**src/rtl/spi_byte_receiver.sv**
```systemverilog
// spi_byte_receiver
// Oversampling SPI mode-0 (CPOL=0, CPHA=0, MSB-first) slave receiver.
// All three SPI pins are resynchronised into clk; bytes are delivered as a
// one-cycle valid pulse with sot/eot framing, and each completed byte is
// echoed back on miso during the following byte slot.
module spi_byte_receiver #(
    parameter int sync_stages = 2
) (
    input  logic       clk,
    input  logic       rst,
    input  logic       sclk,
    input  logic       ss,
    input  logic       mosi,
    output logic       miso,
    output logic [7:0] data,
    output logic       valid,
    output logic       sot,
    output logic       eot
);

    localparam logic [0:0] IDLE   = 1'b0;
    localparam logic [0:0] ACTIVE = 1'b1;

    // Synchroniser chains. They are deliberately left without reset so they
    // keep tracking the pins while rst is high; that way an ss already low at
    // reset release is not mistaken for a falling edge.
    logic [sync_stages-1:0] sclk_sync_reg;
    logic [sync_stages-1:0] ss_sync_reg;
    logic [sync_stages-1:0] mosi_sync_reg;
    logic                   sclk_hist_reg;
    logic                   ss_hist_reg;

    logic sclk_s;
    logic ss_s;
    logic mosi_s;
    logic sclk_rise;
    logic sclk_fall;
    logic ss_rise;
    logic ss_fall;

    logic [0:0] state_reg;
    logic [2:0] bitcnt_reg;
    logic [7:0] rx_reg;
    logic [7:0] tx_reg;
    logic       first_reg;
    logic [7:0] data_reg;
    logic       valid_reg;
    logic       sot_reg;
    logic       eot_reg;
    logic       eot_pend_reg;
    logic       miso_reg;

    logic [7:0] rx_next;
    logic       byte_done;

    // Shift each pin through its synchroniser chain, plus one history flop
    // on sclk and ss for edge detection.
    always_ff @(posedge clk) begin
        sclk_sync_reg <= {sclk_sync_reg[sync_stages-2:0], sclk};
        ss_sync_reg   <= {ss_sync_reg[sync_stages-2:0], ss};
        mosi_sync_reg <= {mosi_sync_reg[sync_stages-2:0], mosi};
        sclk_hist_reg <= sclk_sync_reg[sync_stages-1];
        ss_hist_reg   <= ss_sync_reg[sync_stages-1];
    end

    assign sclk_s    = sclk_sync_reg[sync_stages-1];
    assign ss_s      = ss_sync_reg[sync_stages-1];
    assign mosi_s    = mosi_sync_reg[sync_stages-1];
    assign sclk_rise = sclk_s & ~sclk_hist_reg;
    assign sclk_fall = ~sclk_s & sclk_hist_reg;
    assign ss_rise   = ss_s & ~ss_hist_reg;
    assign ss_fall   = ~ss_s & ss_hist_reg;

    assign rx_next   = {rx_reg[6:0], mosi_s};
    assign byte_done = (state_reg == ACTIVE) && sclk_rise && (bitcnt_reg == 3'd7);

    // Transaction FSM, byte assembly, echo shift register and framing pulses.
    always_ff @(posedge clk) begin
        if (rst) begin
            state_reg    <= IDLE;
            bitcnt_reg   <= 3'd0;
            rx_reg       <= 8'h00;
            tx_reg       <= 8'h00;
            first_reg    <= 1'b0;
            data_reg     <= 8'h00;
            valid_reg    <= 1'b0;
            sot_reg      <= 1'b0;
            eot_reg      <= 1'b0;
            eot_pend_reg <= 1'b0;
            miso_reg     <= 1'b0;
        end else begin
            valid_reg    <= 1'b0;
            sot_reg      <= 1'b0;
            // A deferred eot (ss released on the byte-completing edge) fires
            // one cycle after valid so the two never overlap.
            eot_reg      <= eot_pend_reg;
            eot_pend_reg <= 1'b0;
            miso_reg     <= (state_reg == ACTIVE) ? tx_reg[7] : 1'b0;

            case (state_reg)
                IDLE: begin
                    if (ss_fall) begin
                        state_reg  <= ACTIVE;
                        bitcnt_reg <= 3'd0;
                        first_reg  <= 1'b1;
                        tx_reg     <= 8'h00;
                    end
                end
                ACTIVE: begin
                    if (sclk_rise) begin
                        rx_reg     <= rx_next;
                        bitcnt_reg <= bitcnt_reg + 3'd1;
                        if (bitcnt_reg == 3'd7) begin
                            data_reg  <= rx_next;
                            valid_reg <= 1'b1;
                            sot_reg   <= first_reg;
                            first_reg <= 1'b0;
                            tx_reg    <= rx_next;
                        end
                    end else if (sclk_fall && (bitcnt_reg != 3'd0)) begin
                        // The fall right after a byte boundary is skipped:
                        // tx already presents the new MSB.
                        tx_reg <= {tx_reg[6:0], 1'b0};
                    end
                    if (ss_rise) begin
                        state_reg <= IDLE;
                        if (byte_done) begin
                            eot_pend_reg <= 1'b1;
                        end else begin
                            eot_reg <= 1'b1;
                        end
                    end
                end
                default: state_reg <= IDLE;
            endcase
        end
    end

    assign miso  = miso_reg;
    assign data  = data_reg;
    assign valid = valid_reg;
    assign sot   = sot_reg;
    assign eot   = eot_reg;

endmodule

```
**config.mk**
```make
export PLATFORM = ihp-sg13g2
export DESIGN_NAME = spi_byte_receiver
export DESIGN_NICKNAME = d
export VERILOG_FILES = /design/src/rtl/spi_byte_receiver.sv
export SDC_FILE = /design/constraint.sdc
export NUM_CORES = 1
export LEC_CHECK = 0
export BUFFER_PORTS_ARGS = -buffer_cell sg13g2_buf_2
export CAP_MARGIN = 20
export CORE_MARGIN = 20
export CORE_UTILIZATION = 30
export CTS_BUF_LIST = sg13g2_buf_2 sg13g2_buf_4 sg13g2_buf_8
export DETAILED_ROUTE_END_ITERATION = 16
export PLACE_DENSITY = 0.43
export REMOVE_ABC_BUFFERS = 1
export SKIP_LAST_GASP = 1
export SYNTH_ARGS = -nofsm -noshare
export SYNTH_HDL_FRONTEND = slang
export SYNTH_SLANG_ARGS = --single-unit
```
**constraint.sdc**
```tcl
create_clock -name clk -period 1.6 [get_ports clk]
set_clock_uncertainty 0.1 [all_clocks]
set_input_delay 0.4 -clock clk [delete_from_list [all_inputs] [get_ports clk]]
set_output_delay 0.4 -clock clk [all_outputs]
set_load 0.1 [all_outputs]
```
Yosys cells after proc, flatten, opt, wreduce, memory -nomap -nowiden
Index checks and enable logic that the tools add are counted.
{"block": "classes", "add_sub_neg": 1, "n_eq_ne": 6, "muxes": 20, "bitwise": 12, "reduce_logical": 13}
{"cell": "two-way mux 8 bit", "count": 4}
{"cell": "case mux 8 bit (2 select lines)", "count": 1}
{"cell": "two-way mux 1 bit", "count": 10}
{"cell": "AND reduction 3 bit", "count": 3}
{"cell": "NOT 1 bit", "count": 8}
{"cell": "two-way mux 3 bit", "count": 2}
{"cell": "inequality test 3 x 2 -> 1 bit (second input constant)", "count": 2}
{"cell": "case mux 3 bit (2 select lines)", "count": 1}
{"cell": "OR reduction 3 bit", "count": 2}
{"cell": "bitwise AND 1 bit", "count": 4}
{"cell": "inequality test 2 bit (second input constant)", "count": 2}
{"cell": "case mux 1 bit (2 select lines)", "count": 2}
{"cell": "AND reduction 2 bit", "count": 2}
{"cell": "OR reduction 4 bit", "count": 1}
{"cell": "adder 3 x 1 -> 3 bit (second input constant)", "count": 1}
{"cell": "equality test 3 bit (second input constant)", "count": 1}
{"cell": "logical AND 1 bit", "count": 3}
{"cell": "nonzero test 3 bit", "count": 1}
{"cell": "inequality test 2 x 1 -> 1 bit (second input constant)", "count": 1}
{"cell": "OR reduction 2 bit", "count": 1}
{"block": "totals", "register_bits": 41, "out_inout_bits": 12}

Depth between registers and ports, before layout
Gate-level depths: netlist of the first run.
{"block": "logic_depth", "ltp_word": 7, "ltp_mapped": 6, "depth_no_buf": 4}

Least setup slack after synthesis of the first run
No wires, ideal clock.
{"block": "synth_timing", "path_type": "reg-to-reg", "startpoint": "register sclk_sync_reg[1]", "endpoint": "register first_reg", "arrival_time_ns": 0.767, "setup_slack_ns": 0.609, "path_stages_with_launch": 6, "path_buffers": 1, "synth_period_minus_slack_ns": 0.991, "path_cell_list": "dfrbpq_1 -> nor2b_2 -> nand4_1 -> buf_4 -> a22oi_1 -> nor2_1"}
{"block": "synth_via", "elab_chain_len": 3}
{"element": "from (decl)", "line": "27", "text": "logic [sync_stages-1:0] sclk_sync_reg;"}
{"element": "from (signal assigned)", "line": "59", "text": "sclk_sync_reg <= {sclk_sync_reg[sync_stages-2:0], sclk};"}
{"element": "bitwise AND 1 bit", "line": "69", "text": "assign sclk_rise = sclk_s & ~sclk_hist_reg;"}
{"element": "inequality test 2 bit (no line)"}
{"element": "AND reduction 3 bit (no line)"}
{"element": "to (signal assigned)", "line": "84", "text": "first_reg <= 1'b0;"}
{"element": "to (signal assigned)", "line": "105", "text": "first_reg <= 1'b1;"}
{"element": "to (signal assigned)", "line": "117", "text": "first_reg <= 1'b0;"}
{"element": "to (decl)", "line": "45", "text": "logic first_reg;"}
No other way between the ends.
A chain may end at the register's enable or synchronous reset.

Final worst setup path of the first run
{"block": "layout_timing", "startpoint": "register state_reg", "endpoint": "register tx_reg[7]"}
{"block": "layout_via", "elab_chain_len": 3, "word_cells_on_any_way": 6, "cone_classes": "3 x eq/ne; 1 x mux; 1 x bitwise; 1 x reduce/logical"}
{"element": "from (decl)", "line": "41", "text": "logic [0:0] state_reg;"}
{"element": "from (signal assigned)", "line": "80", "text": "state_reg <= IDLE;"}
{"element": "from (signal assigned)", "line": "103", "text": "state_reg <= ACTIVE;"}
{"element": "from (signal assigned)", "line": "126", "text": "state_reg <= IDLE;"}
{"element": "NOT 1 bit (no line)"}
{"element": "inequality test 2 bit (no line)"}
{"element": "AND reduction 3 bit (no line)"}
{"element": "to (signal assigned)", "line": "118", "text": "tx_reg <= rx_next;"}
{"element": "to (signal assigned)", "line": "123", "text": "tx_reg <= {tx_reg[6:0], 1'b0};"}
{"element": "to (decl)", "line": "44", "text": "logic [7:0] tx_reg;"}
Several ways; a longest one is shown, not always the timed one.

==> results by group, run 1 <==
Drt
  • DRC violations left: 0
  • Routed WL: 5.18 mm
  • Vias per cell: 4.97
  • Via count of the routed design: 1,228
  • Initial DRC count: 37
  • Drt wl/cell: 21.0 um
  • DRT antenna net count: 0
  • Drt first pass iters: 2

Yosys
  • Ys flop type: dfrbpq_1
  • Mean Syn Cell Area: 19.0 um2
  • Top-count cell post-synth: dfrbpq_1
  • Yosys warning total: 1
  • Largest cells by area after synthesis: dfrbpq_1 (61%), mux2_1 (7.7%), nand2_1 (7.3%)
  • Seq cells post-synth: 41
  • Top cell type's share of synthesized area: 61.2%
  • Synth top cells by count: dfrbpq_1 (41), nand2_1 (33), a21oi_1 (22), mux2_1 (14), and2_1 (11)
  • Syn Inst Count: 173
  • Area leader, netlist: dfrbpq_1
  • Fraction of the yosys area taken by sequential cells: 61.2%
  • Cell Area, Synth: 0.00328 mm2
  • Distinct cell type count after synthesis: 23

STA
  • Max Fclk: 0.824 GHz
  • Relative slew slack: 87.0%
  • Final Cycle Share: 75.8%
  • RSZ-0062 raised after global routing: false
  • Final Max Slew Viols: 0
  • Setup_tns: 0 ns
  • Minimum clock period: 1.21 ns
  • Worst Hold Slack: 0.0973 ns
  • Hold violation total from the final report: 0
  • Worst-margin pin slew: 0.326 ns
  • Max-fanout violation count: 0
  • Final setup viols: 0

Floorplanning
  • Initial core utilization: 32.1%
  • Tapcell Cnt: 0
  • Die Wd: 145 um
  • Die area: 0.0209 mm2
  • I/O pin total: 17
  • Core ar.: 0.0102 mm2
  • DIE HEIGHT: 145 um
  • Row count: 26

Setup path
  • Slowest cell delay on critical path: 0.24 ns
  • Critical path's slowest cell: buf_1
  • R2R setup slack: 0.39 ns
  • CP cell instances: buf_1, o21ai_1, a22oi_1, buf_1, mux2_1
  • CP startpoint kind: flop
  • CP arrival: 1.23 ns
  • CP Class: flop to flop
  • WP data required: 1.61 ns
  • Setup crit end kind: flop
  • Most used cell, CP: buf_1
  • CP max FO: 8

Layout
  • Syn-to-layout area delta: 18.2%
  • Final #Nets: 247
  • Final antenna diode count: 0
  • Fraction of layout cells with a size suffix above 1: 11.7%

Clocking
  • CTS Sinks: 41
  • CTS tree: built
  • Clock buffer depth: 2
  • Max H-tree Level: 3
  • TritonCTS Buffers: 9
  • Root Driver: buf_4
  • Resized cells post-CTS: 0
  • Latest clock arrival within the worst-skew pair: 0.23 ns
  • Clock Pin Slew Worst Setup and Hold Paths: 0.05 ns
  • Hold buffers post-CTS: 0
  • Setup bufs post-CTS: 0

Global routing
  • Pin count of the biggest net entering global routing: 9
  • Tot GR Track Use: 3.64%
  • Vias in the first global route: 1,304
  • Initial antenna violation count: 0
  • Total gr overflow: 0
  • Global-route wire length before repair: 8.34 mm

Worst hold path
  • HP Class: flop to flop

Place
  • Port Buffer Count: 16
  • Hpwl dp: 3.75 mm
  • Final GP Congestion: 0.482

Power
  • PD cells: 497 mW/mm2
  • Maximum VDD drop: 0.00290 V
  • Standby leakage power: 0.406 uW

Outcome
  • Outcome: complete, no violations

Flow run
  • Max cap viols: 0
worst max-delay path: cells and delay by family, from the launching register on:
kind,cells,cell delay (ns)
mux,1,0.21
buf+inv,2,0.40
flops,1,0.21
compound gates,2,0.17
final timing paths:
check | start | endpoint | depth (start not counted)
worst max-delay path | state_reg | tx_reg[7] | 5
worst min-delay path | mosi_sync_reg[0] | mosi_sync_reg[1] | 0
worst max register to register | state_reg | tx_reg[7] | 5
worst min register to register | mosi_sync_reg[0] | mosi_sync_reg[1] | 0
metal layers:
metal	share of wire (%)	wire [um]	GRT usage, %
Metal2	58	3000	9.41
Metal3	42	2170	5.61
Metal4	0.29	15	0
Metal5	0	0	0
cell usage in the layout, fill, tap and decap left out:
| cell | netlist | final |
|---|---|---|
| a21o_1 | 2 | 2 |
| a21oi_1 | 22 | 22 |
| a22oi_1 | 2 | 2 |
| and2_1 | 11 | 11 |
| and4_1 | 1 | 1 |
| buf_1 | 3 | 10 |
| buf_2 | 3 | 16 |
| buf_4 | 2 | 9 |
| dfrbpq_1 | 41 | 41 |
| inv_1 | 3 | 10 |
| inv_2 | 1 | 1 |
| mux2_1 | 14 | 14 |
| nand2_1 | 33 | 33 |
| nand2b_1 | 5 | 5 |
| nand4_1 | 2 | 2 |
| nor2_1 | 8 | 8 |
| nor2_2 | 2 | 2 |
| nor2b_1 | 9 | 9 |
| nor2b_2 | 1 | 1 |
| nor3_1 | 1 | 1 |
| o21ai_1 | 5 | 5 |
| or4_1 | 1 | 1 |
| tiehi | 1 | 41 |
through the flow:
step / worst slack (ns) / util [%] / instance area, um2 / std cells / power, uW
finish: 0.387 / 37.9 / 3880 / 247 / 1930
detailed placement: 0.318 / 36.3 / 3710 / 231 / 1480
global route: 0.285 / 37.9 / 3880 / 247 / 2000
CTS: 0.380 / 37.9 / 3880 / 247 / 1950
floorplan: 0.360 / - / 3490 / 205 / 1460
global placement: 0.391 / 36.3 / 3710 / 231 / 1480
cell type report:
| class | instances | area (um2) |
|---|---|---|
| Clock buffer | 9 | 131 |
| Clock inverter | 7 | 38.1 |
| Fill cell | 670 | 6360 |
| Inverter | 4 | 23.6 |
| Multi-Input combinational cell | 119 | 1160 |
| Sequential cell | 41 | 2010 |
| Tie cell | 41 | 298 |
| Timing Repair Buffer | 26 | 218 |
cells by family after synthesis:
group                  after synthesis  synth area share, %
AOI/OAI and AO/OA                   31                 8.90
muxes                               14                 7.74
and+or+nand+nor                     74                 18.9
other                                1                0.221
DFF                                 41                 61.2
buffers and inverters               12                 3.10
power by group:
group          switching (uW)  total [uW]  internal [uW]
clock network             246         466            220
registers                5.69        1400           1390
logic                    44.4        68.4           23.9
Power figures use the tool's default switching activity.
==> run 2, diff against run 1 <==
Settings changed: ABC_AREA set to 1.
Clock period 1.6 ns to 1.2 ns, I/O delays scaled along.
==> results by group, run 2 <==
Place
  • Inst Count DP: 263 (+14%)
  • Placement Setup Slack: -0.0359 ns (-0.354 ns)
  • Final GP Congestion: 0.492 (+2.1%)
  • Port Buffer Count: 16 (unchanged)
  • Placed instance area: 0.00380 mm2 (+2.5%)
  • Hpwl dp: 3.92 mm (+4.6%)

Global routing
  • Global-route wire length before repair: 8.73 mm (+4.7%)
  • Vias in the first global route: 1,463 (+12%)
  • Pin count of the biggest net entering global routing: 9 (unchanged)
  • Tot GR Track Use: 3.85% (+0.21 points)
  • Initial antenna violation count: 0 (unchanged)
  • Total gr overflow: 0 (unchanged)

Yosys
  • Yosys warning total: 1 (unchanged)
  • Syn Inst Count: 197 (+14%)
  • Distinct cell type count after synthesis: 21 (-8.7%)
  • Cell Area, Synth: 0.00329 mm2 (+0.28%)
  • Top cell type's share of synthesized area: 61.0% (-0.17 points)
  • Fraction of the yosys area taken by sequential cells: 61.0% (-0.17 points)
  • Largest cells by area after synthesis: dfrbpq_1 (61%), nor2_1 (7.3%), nand3_1 (5.5%)
  • Ys flop type: dfrbpq_1
  • Top-count cell post-synth: dfrbpq_1
  • Seq cells post-synth: 41 (unchanged)
  • Mean Syn Cell Area: 16.7 um2 (-12%)
  • Synth top cells by count: dfrbpq_1 (41), nor2_1 (33), inv_1 (24), nand2_1 (24), nand3_1 (20)
  • Area leader, netlist: dfrbpq_1

Floorplanning
  • Die area: 0.0209 mm2 (+0.19%)
  • Core ar.: 0.0106 mm2 (+3.8%)
  • Initial core utilization: 31.0% (-1.1 points)
  • Die Wd: 145 um (about the same)
  • Row count: 27 (+3.8%)
  • Tapcell Cnt: 0 (unchanged)
  • DIE HEIGHT: 145 um (about the same)
  • I/O pin total: 17 (unchanged)

Setup path
  • Setup crit end kind: flop
  • CP max FO: 8 (unchanged)
  • Most used cell, CP: nor2b_2
  • Critical path's slowest cell: dfrbpq_1
  • Worst r2r src: bitcnt_reg[0]
  • Slowest cell delay on critical path: 0.22 ns (-0.02 ns)
  • CP Class: flop to flop
  • CP cell instances: nand2_2, nor2b_2, nor2_2, nor2b_2, buf_2, nand3_1, nor2b_2
  • R2R depth: 7 (+2)
  • Buf+Inv Stages, Crit Path: 1 (-1)
  • Crit-path leading delay family: simple AND/OR/NAND/NOR gates
  • R2R setup slack: 0.11 ns (-0.28 ns)
  • Reg-to-reg endpoint: tx_reg[7]
  • CP startpoint kind: flop
  • WP data required: 1.22 ns (-0.39 ns)
  • CP arrival: 1.11 ns (-0.12 ns)

Layout
  • Most common cell after layout, fill and taps aside: tiehi
  • Design area: 0.00400 mm2 (+2.9%)
  • Final antenna diode count: 0 (unchanged)
  • Final core occ: 37.6% (-0.33 points)
  • Fraction of layout cells with a size suffix above 1: 19.9% (+8.2 points)
  • Syn-to-layout area delta: 21.4%
  • Final non-filler cell total: 281 (+14%)
  • Final #Nets: 281 (+14%)
  • Most frequent cells in the layout: tiehi (41), dfrbpq_1 (39), nor2_1 (33)

Worst hold path
  • HP Class: primary input to flop
  • Worst Hold Path Cells: 1 (+1)
  • Hold Path Origin: ss
  • Hold EP: ss_sync_reg[0]

STA
  • Max Fclk: 0.919 GHz (+11%)
  • Final Cycle Share: 90.7% (+15 points)
  • Setup ws final: 0.112 ns (-0.275 ns)
  • Hold violation total from the final report: 0 (unchanged)
  • Setup_tns: 0 ns (unchanged)
  • RSZ-0062 raised after global routing: false
  • Max-fanout violation count: 0 (unchanged)
  • Minimum clock period: 1.09 ns (-0.125 ns)
  • Worst-margin pin slew: 0.220 ns (-0.106 ns)
  • Final Max Slew Viols: 0 (unchanged)
  • Relative slew slack: 91.2% (+4.2 points)
  • Final setup viols: 0 (unchanged)

Flow run
  • Max cap viols: 0 (unchanged)

Outcome
  • Outcome: complete, no violations

Drt
  • DRT antenna net count: 0 (unchanged)
  • Vias per cell: 4.72 (-5.2%)
  • Via count of the routed design: 1,325 (+7.9%)
  • Routed WL: 5.33 mm (+2.9%)
  • Drt first pass iters: 3 (+1)
  • Initial DRC count: 39 (+5.4%)
  • DRC violations left: 0 (unchanged)
  • Drt wl/cell: 19.0 um (-9.6%)

Clocking
  • Latest clock arrival within the worst-skew pair: 0.23 ns (about the same)
  • TritonCTS Buffers: 9 (unchanged)
  • CTS tree: built
  • CTS Sinks: 41 (unchanged)
  • Root Driver: buf_4
  • Clock buffer depth: 2 (unchanged)
  • Clock Pin Slew Worst Setup and Hold Paths: 0.04 ns (about the same)
  • Max H-tree Level: 3 (unchanged)

Power
  • PD cells: 665 mW/mm2 (+34%)
  • Maximum VDD drop: 0.00492 V (+70%)
  • Standby leakage power: 0.423 uW (+4.0%)
==> run 2: power breakdown <==
group / total, uW / switching [uW] / internal, uW
clock: 625 / 331 / 293
sequential: 1890 / 8.68 / 1880
combinational: 141 / 81.9 / 58.6
==> run 2: repair_timing <==
item                                    CTS  global route
endpoints found under the setup margin    5             7
setup buffers                             2             0
resized for setup                         0             4
hold buffers                              0             0
hold endpoints to repair                  0             0
pin swaps                                 1             2
==> run 2: routing by layer <==
layer   routed length [um]  up-vias  GRT usage (%)  part of all wire, %
Metal1                   -      766              -                    -
Metal2                2900      553           8.94                   54
Metal3                2420        6           6.72                   45
Metal4                  14        0              0                 0.26
Metal5                   0        -              0                    0
==> run 2: how the worst max path moves through the flow <==
stage                     slack, ns        startpoint  cells after the start         to
after global placement        0.008         state_reg                      7  tx_reg[3]
after global routing         0.0005     sclk_hist_reg                      9    data[2]
after CTS                      0.07         state_reg                      6  tx_reg[7]
final                          0.11     bitcnt_reg[0]                      7  tx_reg[7]
after detailed placement      -0.04         state_reg                      7  tx_reg[4]
after floorplan               -0.23  sclk_sync_reg[1]                      6    data[0]
==> run 2: cell type report <==
type                       count  area [um2]
clock buffer                   9         131
timing repair buffer          36         327
fill                         712        6640
inverter                      27         152
sequential                    41        2010
clock inverter                 7        38.1
multi-input combinational    120        1040
tie                           41         298
==> run 2: cell families (layout without fill, tap and decap cells) <==
kind of cell	count (synthesis)	count (layout)	share of synthesized area, %
simple gates	98	98	25.5
compound gates	22	22	6.06
buf+inv	35	79	7.22
flops	41	41	61.0
other cells	1	41	0.221
==> run 2: stage by stage <==
step	hold slack, ns	power, uW
2_1_floorplan	0.0836	2010
3_3_place_gp	0.0850	2050
3_5_place_dp	0.0856	2050
4_1_cts	0.0360	2690
5_1_grt	0.0172	2760
6_report	0.0543	2660
==> run 3, diff against run 2 <==
Settings changed: CORE_MARGIN 20 to not set.
==> results by group, run 3 (same netlist as run 2, synthesis figures left out) <==
Place
  • Final GP Congestion: 0.458 (-7.1%)
  • Placement Setup Slack: 0.0247 ns (+0.0606 ns)
  • Hpwl dp: 3.96 mm (+0.97%)
  • Inst Count DP: 263 (unchanged)
  • Port Buffer Count: 16 (unchanged)

Global routing
  • Initial antenna violation count: 0 (unchanged)
  • Pin count of the biggest net entering global routing: 9 (unchanged)
  • Tot GR Track Use: 4.15% (+0.30 points)
  • Total gr overflow: 0 (unchanged)
  • Global-route wire length before repair: 8.54 mm (-2.2%)
  • Vias in the first global route: 1,410 (-3.6%)

Floorplanning
  • DIE HEIGHT: 140 um (-3.5%)
  • Row count: 27 (unchanged)
  • Die area: 0.0195 mm2 (-6.8%)
  • Core ar.: 0.0106 mm2 (unchanged)
  • Die Wd: 140 um (-3.5%)
  • Tapcell Cnt: 0 (unchanged)
  • I/O pin total: 17 (unchanged)
  • Initial core utilization: 31.0% (unchanged)

STA
  • Minimum clock period: 1.11 ns (+0.0249 ns)
  • Hold violation total from the final report: 0 (unchanged)
  • Final setup viols: 0 (unchanged)
  • RSZ-0062 raised after global routing: true
  • Max Fclk: 0.898 GHz (-2.2%)
  • Final Max Slew Viols: 0 (unchanged)
  • Relative slew slack: 91.4% (+0.16 points)
  • Setup ws final: 0.0868 ns (-0.0249 ns)
  • Worst-margin pin slew: 0.216 ns (-0.00408 ns)
  • Final Cycle Share: 92.8% (+2.1 points)
  • Max-fanout violation count: 0 (unchanged)

Layout
  • Fraction of layout cells with a size suffix above 1: 19.3% (-0.64 points)
  • Most frequent cells in the layout: dfrbpq_1 (41), tiehi (41), nor2_1 (33)
  • Syn-to-layout area delta: 20.9%
  • Final core occ: 37.4% (-0.14 points)
  • Multi-input logic area: 0.00104 mm2 (+0.35%)
  • Final antenna diode count: 0 (unchanged)
  • Register area: 0.00201 mm2 (-0.18%)
  • Final non-filler cell total: 280 (-0.36%)
  • Final #Nets: 280 (-0.36%)
  • Fill cells: 725 (+1.8%)

Clocking
  • Clock Pin Slew Worst Setup and Hold Paths: 0.05 ns (about the same)
  • CTS tree: built
  • Clock buffer depth: 2 (unchanged)
  • Max H-tree Level: 3 (unchanged)
  • Root Driver: buf_4
  • CTS Sinks: 41 (unchanged)
  • Latest clock arrival within the worst-skew pair: 0.23 ns (about the same)
  • Hold buffers post-CTS: 0 (unchanged)
  • TritonCTS Buffers: 9 (unchanged)

Setup path
  • CP max FO: 8 (unchanged)
  • Slowest cell delay on critical path: 0.19 ns (-0.03 ns)
  • WP data required: 1.22 ns (about the same)
  • Critical path's slowest cell: dfrbpq_1
  • CP arrival: 1.13 ns (+0.02 ns)
  • CP startpoint kind: flop
  • CP Class: flop to flop
  • Setup crit end kind: flop
  • CP cell instances: inv_2, nand3_1, buf_2, buf_2, nor2_1, nor2_1, nand3_1, nor2b_2

Drt
  • Vias per cell: 4.70 (-0.25%)
  • Drt first pass iters: 4 (+1)
  • DRT antenna net count: 0 (unchanged)
  • Via count of the routed design: 1,317 (-0.60%)
  • Routed WL: 5.29 mm (-0.77%)
  • DRC violations left: 0 (unchanged)
  • Initial DRC count: 103 (+160%)
  • Drt wl/cell: 18.9 um (-0.41%)

Power
  • Maximum VDD drop: 0.00527 V (+7.0%)
  • Pwr Total: 2660 uW (+0.23%)
  • PD cells: 669 mW/mm2 (+0.60%)
  • Standby leakage power: 0.420 uW (-0.54%)

Worst hold path
  • HP Class: primary input to flop

Outcome
  • Outcome: complete, no violations

Flow run
  • Max cap viols: 0 (unchanged)
## run 3: worst max-delay path: cells and delay by family, from the launching register on
| kind | cells | cell delay (ns) |
|---|---|---|
| flops | 1 | 0.19 |
| simple gates | 5 | 0.43 |
| buf+inv | 3 | 0.29 |
## run 3: final cells by class
| cell class | instances | share of cell area [%] |
|---|---|---|
| clock buffers | 9 | 3.28 |
| inverters | 27 | 3.83 |
| multi-input cells | 120 | 26.2 |
| repair buffers | 35 | 7.84 |
| flip-flops and latches | 41 | 50.5 |
| clock inverters | 7 | 0.957 |
| tie cells | 41 | 7.47 |
## run 3: layer usage
layer | wire length (um) | up-vias | global-route usage (%)
Metal5 | 0 | - | 0
Metal2 | 2860 | 546 | 10.2
Metal3 | 2400 | 4 | 6.81
Metal1 | - | 767 | -
Metal4 | 31 | 0 | 0
## run 3: final timing paths
path / startpoint / to / slack [ns] / cells after the start
setup / recovery: sclk_hist_reg / tx_reg[6] / 0.09 / 8
hold reg to reg: mosi_sync_reg[0] / mosi_sync_reg[1] / 0.10 / 0
hold / removal: sclk / sclk_sync_reg[0] / 0.05 / 1
setup reg to reg: sclk_hist_reg / tx_reg[6] / 0.09 / 8
## run 3: through the flow
step	setup TNS, ns	hold WS [ns]	instance area [um2]
finish	0	0.0471	3980
floorplan	-2.45	0.0836	3500
global placement	0	0.0842	3790
CTS	0	0.0378	3960
global route	-0.0128	0.0135	3980
detailed placement	0	0.0858	3790
## run 3: what timing repair did
| item | CTS | global route |
|---|---|---|
| endpoints found under the hold margin | 0 | 0 |
| gates resized for setup | 0 | 5 |
| setup endpoints to repair | 0 | 16 |
| setup buffers | 0 | 1 |
## run 3: report_power, final
part / total [uW] / switching (uW) / internal [uW]
registers: 1890 / 8.83 / 1880
clock network: 628 / 334 / 293
logic: 145 / 82.6 / 62.6
